$ cat src/rtl/ae_pkg.sv
// Shared types and constants for the autoencoder layer datapath.
package ae_pkg;

    localparam int DATA_W  = 16;
    localparam int N_WORDS = 16;
    localparam int SEL_W   = 4;

    typedef enum logic {
        IDLE = 1'b0,
        SEND = 1'b1
    } state_t;

    typedef logic signed [DATA_W-1:0] word_t;

endpackage

$ cat src/rtl/layer_serializer_if.sv
// Vector-in / word-out bus of the layer serializer.
// Handshake: a transfer happens on a rising edge where valid & ready are both high;
// valid never waits for ready, and the payload holds stable while valid is high and ready is low.
interface layer_serializer_if;
    import ae_pkg::*;

    logic                      in_valid;
    logic                      in_ready;
    logic [DATA_W*N_WORDS-1:0] in_data;
    logic                      out_valid;
    logic                      out_ready;
    word_t                     out_data;
    logic [SEL_W-1:0]          out_index;
    logic                      out_last;
    logic                      frame_done;

    modport master (
        output in_valid, in_data, out_ready,
        input  in_ready, out_valid, out_data, out_index, out_last, frame_done
    );

    modport slave (
        input  in_valid, in_data, out_ready,
        output in_ready, out_valid, out_data, out_index, out_last, frame_done
    );

endinterface

$ cat src/rtl/layer_serializer_mux.sv
// 16:1 word multiplexer; input_1 is selected by select == 0.
module mux_16_1 #(
    parameter int WIDTH = 16
) (
    input  logic [WIDTH-1:0] input_1,
    input  logic [WIDTH-1:0] input_2,
    input  logic [WIDTH-1:0] input_3,
    input  logic [WIDTH-1:0] input_4,
    input  logic [WIDTH-1:0] input_5,
    input  logic [WIDTH-1:0] input_6,
    input  logic [WIDTH-1:0] input_7,
    input  logic [WIDTH-1:0] input_8,
    input  logic [WIDTH-1:0] input_9,
    input  logic [WIDTH-1:0] input_10,
    input  logic [WIDTH-1:0] input_11,
    input  logic [WIDTH-1:0] input_12,
    input  logic [WIDTH-1:0] input_13,
    input  logic [WIDTH-1:0] input_14,
    input  logic [WIDTH-1:0] input_15,
    input  logic [WIDTH-1:0] input_16,
    input  logic [3:0]       select,
    output logic [WIDTH-1:0] result
);

    always_comb begin
        result = input_1;
        case (select)
            4'd0:  result = input_1;
            4'd1:  result = input_2;
            4'd2:  result = input_3;
            4'd3:  result = input_4;
            4'd4:  result = input_5;
            4'd5:  result = input_6;
            4'd6:  result = input_7;
            4'd7:  result = input_8;
            4'd8:  result = input_9;
            4'd9:  result = input_10;
            4'd10: result = input_11;
            4'd11: result = input_12;
            4'd12: result = input_13;
            4'd13: result = input_14;
            4'd14: result = input_15;
            4'd15: result = input_16;
            default: result = input_1;
        endcase
    end

endmodule

$ cat src/rtl/layer_serializer.sv
// Captures a 16-word neuron vector and streams it out one word per beat, index 0 first.
// Optional ReLU on the output word: define LAYER_SERIALIZER_RELU_EN.
module layer_serializer
    import ae_pkg::*;
#(
    parameter int DATA_W  = 16,
    parameter int N_WORDS = 16
) (
    input  logic                clk,
    input  logic                rst,
    layer_serializer_if.slave   bus,
    output state_t              dbg_state
);

    localparam logic [SEL_W-1:0] LAST_IDX = SEL_W'(N_WORDS - 1);

    if (DATA_W != ae_pkg::DATA_W || N_WORDS != ae_pkg::N_WORDS) begin : g_bad_cfg
        $error("layer_serializer: DATA_W and N_WORDS are fixed to 16 by the 16:1 mux");
    end

    state_t           state;
    state_t           state_next;
    logic [SEL_W-1:0] count;
    word_t            vec [N_WORDS];
    logic             done_q;
    logic             in_ready_int;
    logic             out_valid_int;
    logic             fire_in;
    logic             fire_out;
    logic             last_beat;
    logic [DATA_W-1:0] mux_word;

    // in_ready is also masked by rst so nothing can be captured on the reset edge.
    assign in_ready_int  = (state == IDLE) && !rst;
    assign out_valid_int = (state == SEND);
    assign fire_in       = bus.in_valid && in_ready_int;
    assign fire_out      = out_valid_int && bus.out_ready;
    assign last_beat     = fire_out && (count == LAST_IDX);

    always_ff @(posedge clk) begin
        if (rst) begin
            state  <= IDLE;
            count  <= '0;
            done_q <= 1'b0;
            for (int k = 0; k < N_WORDS; k++) begin
                vec[k] <= '0;
            end
        end else begin
            state  <= state_next;
            done_q <= last_beat;
            if (fire_in) begin
                count <= '0;
                for (int k = 0; k < N_WORDS; k++) begin
                    vec[k] <= word_t'(bus.in_data[k*DATA_W +: DATA_W]);
                end
            end else if (fire_out) begin
                count <= count + 1'b1;
            end
        end
    end

    always_comb begin
        state_next = state;
        case (state)
            IDLE:    if (fire_in)   state_next = SEND;
            SEND:    if (last_beat) state_next = IDLE;
            default: state_next = IDLE;
        endcase
    end

    mux_16_1 #(
        .WIDTH (DATA_W)
    ) u_mux (
        .input_1  (vec[0]),
        .input_2  (vec[1]),
        .input_3  (vec[2]),
        .input_4  (vec[3]),
        .input_5  (vec[4]),
        .input_6  (vec[5]),
        .input_7  (vec[6]),
        .input_8  (vec[7]),
        .input_9  (vec[8]),
        .input_10 (vec[9]),
        .input_11 (vec[10]),
        .input_12 (vec[11]),
        .input_13 (vec[12]),
        .input_14 (vec[13]),
        .input_15 (vec[14]),
        .input_16 (vec[15]),
        .select   (count),
        .result   (mux_word)
    );

    always_comb begin
        bus.in_ready   = in_ready_int;
        bus.out_valid  = out_valid_int;
        bus.out_index  = count;
        bus.out_last   = out_valid_int && (count == LAST_IDX);
        bus.frame_done = done_q;
`ifdef LAYER_SERIALIZER_RELU_EN
        bus.out_data   = mux_word[DATA_W-1] ? '0 : word_t'(mux_word);
`else
        bus.out_data   = word_t'(mux_word);
`endif
        dbg_state      = state;
    end

endmodule

$ cat src/flat_wrapper.sv
// flat-port wrapper written by rule: the top's interface ports become plain ports
module layer_serializer_flat import ae_pkg::*;
#(
    parameter int DATA_W  = 16,
    parameter int N_WORDS = 16
)
  (clk, rst, dbg_state, bus_in_valid, bus_in_data, bus_out_ready, bus_in_ready, bus_out_valid, bus_out_data, bus_out_index, bus_out_last, bus_frame_done);
  layer_serializer_if bus_i ();
  input  logic clk;
  input  logic rst;
  output state_t dbg_state;
  input wire logic [$bits(bus_i.in_valid)-1:0] bus_in_valid;
  input wire logic [$bits(bus_i.in_data)-1:0] bus_in_data;
  input wire logic [$bits(bus_i.out_ready)-1:0] bus_out_ready;
  output wire logic [$bits(bus_i.in_ready)-1:0] bus_in_ready;
  output wire logic [$bits(bus_i.out_valid)-1:0] bus_out_valid;
  output wire logic [$bits(bus_i.out_data)-1:0] bus_out_data;
  output wire logic [$bits(bus_i.out_index)-1:0] bus_out_index;
  output wire logic [$bits(bus_i.out_last)-1:0] bus_out_last;
  output wire logic [$bits(bus_i.frame_done)-1:0] bus_frame_done;
  assign bus_i.in_valid = bus_in_valid;
  assign bus_i.in_data = bus_in_data;
  assign bus_i.out_ready = bus_out_ready;
  assign bus_in_ready = bus_i.in_ready;
  assign bus_out_valid = bus_i.out_valid;
  assign bus_out_data = bus_i.out_data;
  assign bus_out_index = bus_i.out_index;
  assign bus_out_last = bus_i.out_last;
  assign bus_frame_done = bus_i.frame_done;
  layer_serializer #(.DATA_W(DATA_W), .N_WORDS(N_WORDS)) u_core (.clk(clk), .rst(rst), .bus(bus_i), .dbg_state(dbg_state));
endmodule
$ cat config.mk
export PLATFORM = ihp-sg13g2
export DESIGN_NAME = layer_serializer_flat
export DESIGN_NICKNAME = d
export VERILOG_FILES = /design/src/rtl/ae_pkg.sv /design/src/rtl/layer_serializer_if.sv /design/src/rtl/layer_serializer_mux.sv /design/src/rtl/layer_serializer.sv /design/src/flat_wrapper.sv
export SDC_FILE = /design/constraint.sdc
export NUM_CORES = 1
export LEC_CHECK = 0
export ABC_AREA = 1
export BUFFER_PORTS_ARGS = -buffer_cell sg13g2_buf_2
export CAP_MARGIN = 20
export CORE_MARGIN = 30
export CORE_UTILIZATION = 35
export DETAILED_ROUTE_END_ITERATION = 8
export HOLD_SLACK_MARGIN = 0.06
export PLACE_DENSITY = 0.58
export SLEW_MARGIN = 15
export SYNTH_ARGS = -nofsm -noshare
export SYNTH_HDL_FRONTEND = slang
export SYNTH_SLANG_ARGS = --single-unit
$ cat constraint.sdc
create_clock -name clk -period 0.9 [get_ports clk]
set_input_delay 0.09 -clock clk [delete_from_list [all_inputs] [get_ports clk]]
set_output_delay 0.09 -clock clk [all_outputs]
set_load 0.01 [all_outputs]
After elaboration in Yosys (flattened, before gate mapping)
Memory sizes are Yosys's and may differ from the RTL's.
Index checks and enable logic that the tools add are counted.
{"block": "word_totals", "ff_bits": 6, "ram_bits": 256, "in_bits": 260, "n_memories": 1}
{"block": "classes", "add_sub_neg": 1, "eq_ne": 15, "n_mux": 24, "n_bitwise": 17, "n_reduce_logical": 8}
{"name": "u_core.vec", "depth": 16, "width": 16, "read_ports": 16, "rd_clocked_by_memory_dff": 0, "wr": 16, "line_no": "layer_serializer.sv:24", "source": "word_t vec [N_WORDS];"}
{"op": "$mux W16", "n": 16}
{"op": "$pmux W16 S16", "n": 1}
{"op": "$eq A4 B4 Y1 const B", "n": 8}
{"op": "$eq A4 B3 Y1 const B", "n": 4}
{"op": "$or A1 B1 Y1", "n": 16}
{"op": "$eq A4 B2 Y1 const B", "n": 2}
{"op": "$mux W1", "n": 6}
{"op": "$logic_and A1 B1 Y1", "n": 5}
{"op": "$add A4 B1 Y4 const B", "n": 1}
{"op": "$eq A4 B1 Y1 const B", "n": 1}
{"op": "$logic_not A4 Y1", "n": 1}
{"op": "$pmux W1 S2", "n": 1}
{"op": "$reduce_or A2 Y1", "n": 1}
{"op": "$logic_not A1 Y1", "n": 1}
{"op": "$not A1 Y1", "n": 1}

Logic depth before layout (Yosys ltp)
Gate-level depths: netlist of the first run.
{"block": "depth", "word_depth": 7, "mapped_depth": 11, "mapped_depth_nobuf": 8}

Hierarchy
A second synthesis of the first run with hierarchy kept.
{"block": "hier_totals", "hier_cells": 1782, "hier_area_um2": 26405.0}
{"mod": "layer_serializer", "n_inst": 1, "cells_per_inst": 1118, "area_each_um2": 20477.3, "seq_area_each_um2": 12835.1}
{"mod": "mux_16_1", "n_inst": 1, "cells_per_inst": 664, "area_each_um2": 5927.6, "seq_area_each_um2": 0.0}

Least setup slack after synthesis of the first run
OpenSTA, ideal clock, no wires.
{"block": "synth_timing", "kind": "register -> register", "startpoint": "register u_core.state (netlist: u_core.bus.out_valid)", "endpoint": "memory u_core.vec[0][100] (netlist name)", "arrival_time_ps": 867, "required_ps": 770, "path_slack_ps": -97, "path_stages_with_launch": 12, "path_buffers": 5, "synth_period_minus_slack_ps": 997, "path_cell_list": "dfrbpq_1 > nor2_2 > buf_2 > nand2_2 > nand2_2 > buf_8 > inv_2 > buf_8 > buf_8 > buf_8 > nand2_1 > o21ai_1"}
{"element": "from (decl)", "line_no": "layer_serializer.sv:21", "source": "state_t state;"}
{"element": "from (signal assigned)", "line_no": "layer_serializer.sv:49", "source": "state <= state_next;"}
{"element": "to (decl)", "line_no": "layer_serializer.sv:24"}

Worst setup path after layout of the first run
{"block": "layout_timing", "startpoint": "register u_core.count[0] (netlist: u_core.bus.out_index[0])", "endpoint": "output bus_out_data[11]"}
{"block": "layout_via", "elab_chain_cells": 2}
{"element": "from (decl)", "line_no": "layer_serializer.sv:23", "source": "logic [SEL_W-1:0] count;"}
{"element": "from (signal assigned)", "line_no": "layer_serializer.sv:57", "source": "count <= count + 1'b1;"}
{"element": "$eq A4 B4 Y1, or another cell as far along", "line_no": "layer_serializer_mux.sv:27", "source": "case (select)"}
{"element": "$pmux W16 S16 (*)", "line_no": "layer_serializer_mux.sv:27"}
{"element": "to (decl)", "line_no": "flat_wrapper.sv:17", "source": "output wire logic [$bits(bus_i.out_data)-1:0] bus_out_data;"}
Every way passes the cells marked *; elsewhere a longest branch is shown, timed or not.

==> summary.md, run 1 <==
| Metric | Value |
|---|---|
| First-pass GRT wire length | between 100000 and 150000 um |
| Final hold viol count | 0 |
| Die width | about 320 um |
| Yosys top cell by area | dfrbpq_1 |
| Crit Path Max Fanout | 6 |
| Top-area cell type share of the netlist area | 0.5247 |
| Biggest cell delay along the critical path | about 0.26 ns |
| DIE AREA | about 110000 um^2 |
| Clk_skew | 0.01114 ns |
| Max IR drop VDD | between 20 and 25 mV |
| Layout cell share with drive strength beyond 1 | 0.3442 |
| Tot Pwr | 33.13 mW |
| Drc violations | 0 |
| Clock Sinks | ~260 |
| Leakage | just over 2000 nW |
| Final setup margin | -0.6241 ns |
| Num ports | 285 |
| Min-delay worst type | in -> reg |
| CTS tree | done |
| CTS max path bufs | 3 |
| Post-placement cell count | ~2400 |
| Final setup violating endpoints | about 280 |
| Worst Tran Pin Value | roughly 0.18 ns |
| Most numerous cell in the Yosys netlist | dfrbpq_1 |
| Synthesized area | 24460 um^2 |
| H-tree depth | 3 |
| Clk Latency, worst-skew pair | 0.32 ns |
| Avg Inst Size Synth | ~15 um^2 |
| First-pass DRT Iterations | 5 |
| Cell chain of the critical path | nand2_2 > buf_8 > buf_1 > nor3_1 > nor2_1 > nand2_1 > buf_4 > nor2_2 > nand2_2 > buf_8 |
| Vias per cell | between 5 and 6 |
| Worst hold slack | 0.1535 ns |
| Total global routing overflow | 0 |
| Post-synth top cells | 262 x dfrbpq_1, 259 x inv_1, 257 x o21ai_1 |
| Die span in y | 324.4 um |
| Synthesized instance count | around 1700 |
| Max cap viols | 0 |
| Crit Path Category | reg -> out |
| Clk pin slew, worst setup/hold paths | roughly 0.03 ns |
| GP Congestion | ~0.57 |
| Multi-input gate area | 10260 um^2 |
| Fillers | 3295 |
| Initial antenna violation count | 0 |
| Final Util | 0.6308 |
| Fmax | roughly 0.66 GHz |
| Worst EP required | between 0.8 and 0.9 ns |
| Synth Register Bits | 262 |
| Max-fanout violation count | 0 |
| Max Slew Vio Count | 0 |
| Worst Path Arrival | about 1.4 ns |
| 1st-iter DRT viols | roughly 850 |
| Root Driver | buf_8 |
| Vias | between 10000 and 15000 |
| Vias in the first global route | between 15000 and 20000 |
| Final worst path period share | 1.693 |
| Avg WL per Cell | ~31 um |
| Crit path launch type | register |
| Register area | approximately 13000 um^2 |
| Total CTS buffers | 42 |
| # diodes | 0 |
| P per Cell Area | 762.7 nW/um^2 |
| Outcome | finished, violations left |
| Initial core utilization | 0.3553 |
| CP Capture Type | output port |
| Failing checks | negative setup slack |
| Core box area | just under 70000 um^2 |
| RSZ-0062 raised after global routing | yes |
| Rows | between 60 and 70 |
| Largest cells by area after synthesis | dfrbpq_1 52%, o21ai_1 9.5%, nand2_1 6.8%, inv_1 5.8%, nor2_1 4.9% |
| Final min period | between 1.5 and 2 ns |
| Slowest CP cell | dfrbpq_2 |
| IO Port Bufs | 284 |
| Post-route ant nets | 0 |
| Tapcells | 0 |
| Total routed wirelength | 87800 um |
| Yosys warning count | 1 |
| DP HPWL | between 60000 and 70000 um |
| Area Overhead vs Synth | 77.55% |
| # nets final | 3081 |
| Sequential area share after synthesis | 0.5247 |
| Max_slew headroom | 0.9267 |
| Top_reg_cell synth | dfrbpq_1 |
| Unique cell type count in the Yosys netlist | 23 |
| Total GRT Usage | 0.1015 |
| Post-route insts no fill | 2827 |
| Largest net degree at the start of global routing | 9 |
-- cells by family (layout without fill, tap and decap cells) --
logic type             after synthesis  in the layout  synth area share
flip-flops                         262            262            0.5247
buffers and inverters              369           1252            0.1093
AO/OA/AOI/OAI                      258            258           0.09568
other                                1            262         0.0002967
AND/OR/NAND/NOR                    792            792            0.2695
XOR/XNOR                             1              1         0.0005934
-- state kept, by name, indices dropped and copies added (netlist names) --
register,flops
u_core.vec,256
u_core.bus.out_index,4
u_core.bus.frame_done,1
u_core.bus.out_valid,1
-- through the flow --
step | setup slack (ns) | instance area [um^2] | TNS (ns)
floorplan | -0.04274 | 26550 | -3.215
global placement | -0.5498 | 31230 | -9.125
detailed placement | -0.5469 | 31270 | -40.80
CTS | -0.6778 | 40440 | -29.64
global route | -0.7376 | 43430 | -56.09
finish | -0.6241 | 43430 | -41.03
-- power by group --
group | total, mW | internal (mW) | switching (mW)
sequential | 17.2 | 16.9 | 0.315
combinational | 5.06 | 3.07 | 1.99
clock | 10.9 | 7.17 | 3.72
total | 33.1 | 27.1 | 6.02
-- critical path, delay by kind of cell, from the launching register on --
family        cells  cell delay, ns
flops             1            0.26
buf+inv           4            0.40
simple gates      6            0.45
-- path summary, 6_finish.rpt --
check | startpoint | end | slack, ns | cells past startpoint
worst max-delay path | u_core.bus.out_index[0]$_SDFFE_PP0P_ | bus_out_data[11] | -0.62 | 10
worst max register to register | u_core.bus.out_index[2]$_SDFFE_PP0P_ | u_core.bus.out_valid$_SDFF_PP0_ | -0.31 | 10
worst min register to register | u_core.vec[0][73]$_SDFFCE_PN0P_ | u_core.vec[0][73]$_SDFFCE_PN0P_ | 0.29 | 2
worst min-delay path | bus_in_valid | u_core.vec[0][57]$_SDFFCE_PN0P_ | 0.15 | 4
-- repair_timing --
action / CTS / global route
endpoints found under the hold margin: 258 / 0
setup endpoints to repair: 231 / 286
setup buffers: 50 / 49
hold buffers: 257 / 0
pin swaps: 52 / 80
gates resized for setup: 350 / 337
-- cells in the final DEF (no fill, tap or decap), drive strengths merged --
master,instances
nor3,116
nand3,112
nor2b,144
dfrbpq,262
nand2,246
inv,265
o21ai,257
dlygate4sd3,257
a21oi,1
xnor2,1
and2,1
tiehi,262
buf,730
nor2,173
-- cell type report --
type                    instances  area share
clock inverters                 1   0.0001671
inverters                     264     0.03426
clock buffers                  49     0.04666
repair buffers                938      0.3432
tie cells                     262     0.04378
flip-flops and latches        262      0.2957
multi-input cells            1051      0.2362
-- layer usage --
layer / global-route usage / routed length [um] / vias to the layer above / share of wire
Metal3: 0.1719 / 39850 / 451 / 0.45
Metal1: - / - / 7529 / -
Metal4: 0.005929 / 4246 / 4 / 0.048
Metal5: 0 / 16 / - / 0.00018
Metal2: 0.2345 / 43680 / 6848 / 0.50
(Power assumes the default switching activity.)
==> inputs of run 2 (changes only) <==
--- a/config.mk
+++ b/config.mk
@@ -8,11 +8,13 @@
 export ABC_AREA = 1
 export BUFFER_PORTS_ARGS = -buffer_cell sg13g2_buf_2
 export CAP_MARGIN = 20
+export CELL_PAD_IN_SITES_DETAIL_PLACEMENT = 1
+export CELL_PAD_IN_SITES_GLOBAL_PLACEMENT = 2
 export CORE_MARGIN = 30
-export CORE_UTILIZATION = 35
+export CORE_UTILIZATION = 32
 export DETAILED_ROUTE_END_ITERATION = 8
 export HOLD_SLACK_MARGIN = 0.06
-export PLACE_DENSITY = 0.58
+export PLACE_DENSITY = 0.79
 export SLEW_MARGIN = 15
 export SYNTH_ARGS = -nofsm -noshare
 export SYNTH_HDL_FRONTEND = slang
==> run 2 against run 1 <==
The flow still finishes with violations (negative setup slack). Non-clock buffer count rose by 18. Fmax decreased by 5.3%. Design area increased by 1.3%. Core utilization decreased by 5.3 points. Global-route usage increased by 0.49 points. Total power up 0.68%. Critical path depth increased by 1. Hold slack better by 0.030 ns. Count of clock-buffer cells in the layout did not move. Routed wire length up 10%. Die area grew 7.6%. Clock skew down 0.0016 ns. Critical endpoint unchanged.
==> summary.md, run 2 (synthesized netlist as in run 1, its figures left out) <==
| Metric | Value |
|---|---|
| Rows | 73 |
| Commonest cells after routing, fill and taps aside | 317 x buf_2, 262 x tiehi, 258 x inv_1 |
| Failing checks | negative setup slack |
| Vias | roughly 15000 |
| Crit Path Category | reg -> out |
| Final setup violating endpoints | around 280 |
| Fillers | between 4000 and 5000 |
| Grt Metal3 use | 0.1668 |
| Final hold viol count | 0 |
| Multi-input gate area | ~10000 um^2 |
| Die span in y | 336.5 um |
| GP Congestion | 0.5525 |
| Final worst path period share | 1.788 |
| Post-route ant nets | 0 |
| Outcome | finished, violations left |
| Root Driver | buf_8 |
| Max IR drop VDD | between 15 and 20 mV |
| P per Cell Area | between 700 and 800 nW/um^2 |
| H-tree depth | 3 |
| Cell area after layout | about 44000 um^2 |
| Total CTS buffers | between 40 and 50 |
| Drc violations | 0 |
| Crit Path Max Fanout | 6 |
| Clk pin slew, worst setup/hold paths | roughly 0.030 ns |
| Metal2 Usage GRT | 0.2651 |
| Die width | roughly 340 um |
| Crit path launch type | register |
| Num ports | 285 |
| Clk_skew | between 0.009 and 0.01 ns |
| Vias in the first global route | around 16000 |
| Register area | roughly 13000 um^2 |
| Setup TNS | -49.05 ns |
| Initial antenna violation count | 0 |
| Largest net degree at the start of global routing | 9 |
| Tot Pwr | 33.35 mW |
| Post-placement cell count | between 2000 and 2500 |
| Clk Latency, worst-skew pair | 0.32 ns |
| Worst hold slack | between 0.15 and 0.2 ns |
| Global route hottest layer | Metal2 |
| Total global routing overflow | 0 |
| Final setup margin | -0.7088 ns |
| Most flops, register | u_core.vec |
| Core box area | approximately 76000 um^2 |
| Avg WL per Cell | 34.05 um |
| Layout cell share with drive strength beyond 1 | 0.3480 |
| CP Capture Type | output port |
| RSZ-0062 raised after global routing | yes |
| R2r setup slk | -0.24 ns |
| DP HPWL | 69890 um |
| Max reg flops | around 260 |
| Vias per cell | ~5.2 |
| CTS tree | done |
| IO Port Bufs | ~280 |
| Total GRT Usage | 0.1064 |
| Initial core utilization | 0.3212 |
| Max-fanout violation count | 0 |
| Final min period | around 1.6 ns |
| Area Overhead vs Synth | 79.94% |
| Max Slew Vio Count | 0 |
| CTS max path bufs | 3 |
| Fmax | 0.6216 GHz |
| Most common cell after layout, fill and taps aside | buf_2 |
| Leakage | 2159 nW |
| Worst EP required | 0.81 ns |
| Post-route insts no fill | approximately 2800 |
| Worst Tran Pin Value | around 0.23 ns |
| # diodes | 0 |
| # nets final | around 3100 |
| Clock Sinks | approximately 260 |
| Routing usage on Metal4 | 0.003668 |
| Placed Area | around 32000 um^2 |
| Tapcells | 0 |
| DIE AREA | roughly 110000 um^2 |
| Min-delay worst type | in -> reg |
| Total routed wirelength | 96870 um |
| Worst Path Arrival | about 1.5 ns |
| Max cap viols | 0 |
| First-pass DRT Iterations | 4 |
| Max_slew headroom | 0.9091 |
| 1st-iter DRT viols | between 800 and 900 |
| First-pass GRT wire length | 132700 um |
## run 2: cell types whose count changed in the layout (fill, tap and decap cells not counted), sizes merged
| cell | before | now |
|---|---|---|
| buf | 730 | 748 |
## run 2: area by class of cell
cell class / count / area share
clock buffer: 49 / 0.04604
timing repair buffer: 956 / 0.3483
inverter: 264 / 0.03405
multi-input combinational: 1051 / 0.2364
tie: 262 / 0.04320
sequential: 262 / 0.2918
clock inverter: 1 / 0.0001649
## run 2: repair_timing
item / 4_1_cts / 5_1_grt
endpoints found under the setup margin: 259 / 285
setup buffers: 37 / 38
gates resized for setup: 451 / 256
endpoints found under the hold margin: 257 / 0
pin swaps: 74 / 90
hold buffers: 257 / 0
## run 2: layer usage
layer	vias to the layer above	routed length, um
Metal1	7563	-
Metal2	7055	52760
Metal3	297	41230
Metal4	7	2819
Metal5	-	62
## run 2: worst paths after layout
path                                                            from                               end  cells past startpoint
worst max register to register       u_core.bus.out_valid$_SDFF_PP0_  u_core.vec[0][119]$_SDFFCE_PN0P_                      9
worst max-delay path            u_core.bus.out_index[1]$_SDFFE_PP0P_                  bus_out_data[11]                     11
worst min-delay path                                    bus_in_valid  u_core.vec[0][249]$_SDFFCE_PP0P_                      4
worst min register to register       u_core.vec[0][41]$_SDFFCE_PN0P_   u_core.vec[0][41]$_SDFFCE_PN0P_                      2
## run 2: through the flow
step | worst slack (ns) | util
2_1_floorplan | -0.04274 | -
3_5_place_dp | -0.5141 | 0.4148
6_report | -0.7088 | 0.5779
5_1_grt | -0.8399 | 0.5779
4_1_cts | -0.7077 | 0.5492
3_3_place_gp | -0.4828 | 0.4146
## run 2: power by group
part           total, mW  internal [mW]  switching (mW)
Combinational       5.23           3.15            2.07
Sequential          17.2           16.9           0.296
Clock               11.0           7.17            3.79
## run 2: worst max-delay path, cell delays in order, from the launching register on
cell,delay (ns)
dfrbpq_2,0.24
inv_4,0.05
nor2_2,0.13
nand2_2,0.14
buf_8,0.11
buf_8,0.08
nor2b_1,0.09
nor2_2,0.08
nand2_1,0.05
nor2_2,0.06
nand2_2,0.06
buf_8,0.08
==> inputs of run 3 (changes only) <==
==> constraint.sdc (replaced) <==
create_clock -name clk -period 0.9 [get_ports clk]
set_input_delay 0.135 -clock clk [delete_from_list [all_inputs] [get_ports clk]]
set_output_delay 0.135 -clock clk [all_outputs]
set_load 0.01 [all_outputs]
==> run 3 against run 2 <==
The flow still finishes with violations (negative setup slack). Die area is the same. Highest routed layer unchanged. Critical path depth fell by 1. Fmax down 2.2%.
==> summary.md, run 3 (synthesized netlist as in run 1, its figures left out) <==
| Metric | Value |
|---|---|
| Outcome | finished, violations left |
| Failing checks | negative setup slack |
| GP Congestion | around 0.55 |
| DIE AREA | roughly 110000 um^2 |
| Drc violations | 0 |
| Biggest cell delay along the critical path | roughly 0.24 ns |
| Total routed wirelength | a little under 100000 um |
| Post-route ant nets | 0 |
| Crit path launch type | register |
| Commonest cells after routing, fill and taps aside | 321 x buf_2, 262 x tiehi, 258 x inv_1 |
| Most common cell after layout, fill and taps aside | buf_2 |
| Max cap viols | 0 |
| Clock share of power | 0.330 |
| Vias per cell | ~5.3 |
| Die width | roughly 340 um |
| Final setup margin | -0.7444 ns |
| Layout cell share with drive strength beyond 1 | 0.3549 |
| CTS max path bufs | 3 |
| RSZ-0062 raised after global routing | yes |
| Initial antenna violation count | 1 |
| Total GRT Usage | 0.1085 |
| Rows | 73 |
| First-pass DRT Iterations | 5 |
| Final hold viol count | 0 |
| Root Driver | buf_8 |
| H-tree depth | 3 |
| Crit Path Category | reg -> out |
| Vias | between 15000 and 20000 |
| Psw | between 6 and 7 mW |
| Crit Path Max Fanout | 6 |
| Max-fanout violation count | 0 |
| Core box area | roughly 76000 um^2 |
| Avg WL per Cell | about 34 um |
| Area Overhead vs Synth | 81.20% |
| Largest net degree at the start of global routing | 9 |
| Initial core utilization | 0.3212 |
| Worst hold path depth | 3 |
| Buffers & Inverters on Critical Path | 4 |
| Min-delay worst type | in -> reg |
| CP Depth | 10 |
| Comb power frac | 0.158 |
| Tapcells | 0 |
| Final worst path period share | 1.827 |
| # nets final | between 3000 and 4000 |
| Clk pin slew, worst setup/hold paths | 0.03 ns |
| Max IR drop VDD | between 15 and 20 mV |
| Sw frac | 0.1878 |
| Slowest CP cell | dfrbpq_2 |
| Die span in y | around 340 um |
| Worst EP required | ~0.76 ns |
| Leakage | between 2000 and 2500 nW |
| Placed Area | roughly 32000 um^2 |
| P per Cell Area | approximately 750 nW/um^2 |
| Worst path top cell family by delay | simple AND/OR/NAND/NOR gates |
| Clock Sinks | between 200 and 300 |
| Total global routing overflow | 0 |
| R2r setup slk | -0.22 ns |
| 1st-iter DRT viols | 897 |
| Cell area after layout | ~44000 um^2 |
| CP Capture Type | output port |
| Clk Latency, worst-skew pair | between 0.3 and 0.4 ns |
| Fmax | slightly above 0.6 GHz |
| DP HPWL | 70470 um |
| IO Port Bufs | between 200 and 300 |
| Max reg flops | about 260 |
| Register-to-Register Path Depth | 9 |
| CTS tree | done |
| Worst Path Arrival | around 1.5 ns |
| Cell chain of the critical path | nand2_2 > buf_8 > buf_2 > buf_8 > nor3_1 > nor2_1 > nand2_2 > nor2_2 > nand2_1 > buf_2 |
| Max_slew headroom | 0.9151 |
| Seq pwr share | 0.512 |
| First-pass GRT wire length | between 100000 and 150000 um |
| Final min period | roughly 1.6 ns |
| P_int | 27.17 mW |
| Worst Tran Pin Value | ~0.21 ns |
| Num ports | between 200 and 300 |
| Setup TNS | -46.08 ns |
| Most flops, register | u_core.vec |
| Clk_skew | 0.01157 ns |
| Max Slew Vio Count | 0 |
| Total CTS buffers | between 40 and 50 |
| Vias in the first global route | around 16000 |
| Final setup violating endpoints | around 280 |
==> run 3: final timing paths <==
| kind | from | end |
|---|---|---|
| max | u_core.bus.out_index[2]$_SDFFE_PP0P_ | bus_out_data[7] |
| min | bus_in_data[158] | u_core.vec[0][158]$_SDFFCE_PN0P_ |
| max reg2reg | u_core.bus.out_index[0]$_SDFFE_PP0P_ | u_core.bus.out_valid$_SDFF_PP0_ |
| min reg2reg | u_core.vec[0][85]$_SDFFCE_PN0P_ | u_core.vec[0][85]$_SDFFCE_PN0P_ |
==> run 3: repair_timing <==
| item | 4_1_cts | 5_1_grt |
|---|---|---|
| setup buffers | 57 | 32 |
| pin swaps | 97 | 83 |
| hold buffers | 253 | 0 |
| hold endpoints to repair | 252 | 0 |
| setup endpoints to repair | 242 | 286 |
| resized for setup | 457 | 237 |
| cloned | 0 | 0 |
==> run 3: per-stage QoR <==
stage	instances	total power, mW	worst slack [ns]	utilization	hold WS [ns]
finish	2878	33.46	-0.7444	0.5820	0.09191
global route	2878	34.27	-0.8587	0.5820	0.06665
CTS	2857	32.85	-0.7203	0.5590	0.06485
detailed placement	2504	20.22	-0.6873	0.4222	0.2775
global placement	2501	20.13	-0.5372	0.4219	0.2734
floorplan	1944	18.54	-0.05729	-	0.1909
==> run 3: power by group through the flow <==
stage	sequential (mW)	clock [mW]	combinational (mW)
3_3_place_gp	17.2	0	2.92
3_5_place_dp	17.2	0	2.99
4_1_cts	17.1	11.0	4.72
5_1_grt	17.2	11.5	5.59
6_report	17.1	11.0	5.28
2_1_floorplan	17.1	0	1.40
==> run 3: area by class of cell <==
cell class / instances / area, um^2
antenna: 1 / 5.443
clock buffer: 49 / 2027
clock inverter: 1 / 7.258
fill: 4919 / 31840
inverter: 264 / 1481
multi-input combinational: 1051 / 10530
sequential: 262 / 12840
tie: 262 / 1901
timing repair buffer: 988 / 15530
==> run 3: worst register-to-register path, stage by stage (launching register included) <==
cell and delay, ns:
dfrbpq_2 0.25, nand2_2 0.14, buf_2 0.11, buf_8 0.09, buf_8 0.08, nor2_2 0.06, buf_1 0.08, nand2_2 0.07
inv_2 0.06, o21ai_1 0.06
==> run 3: layer usage <==
layer,part of all wire,routed length (um),track usage
Metal2,0.55,53920,0.2751
Metal3,0.42,41090,0.1664
Metal4,0.032,3183,0.003368
Metal5,0.00010,10,0
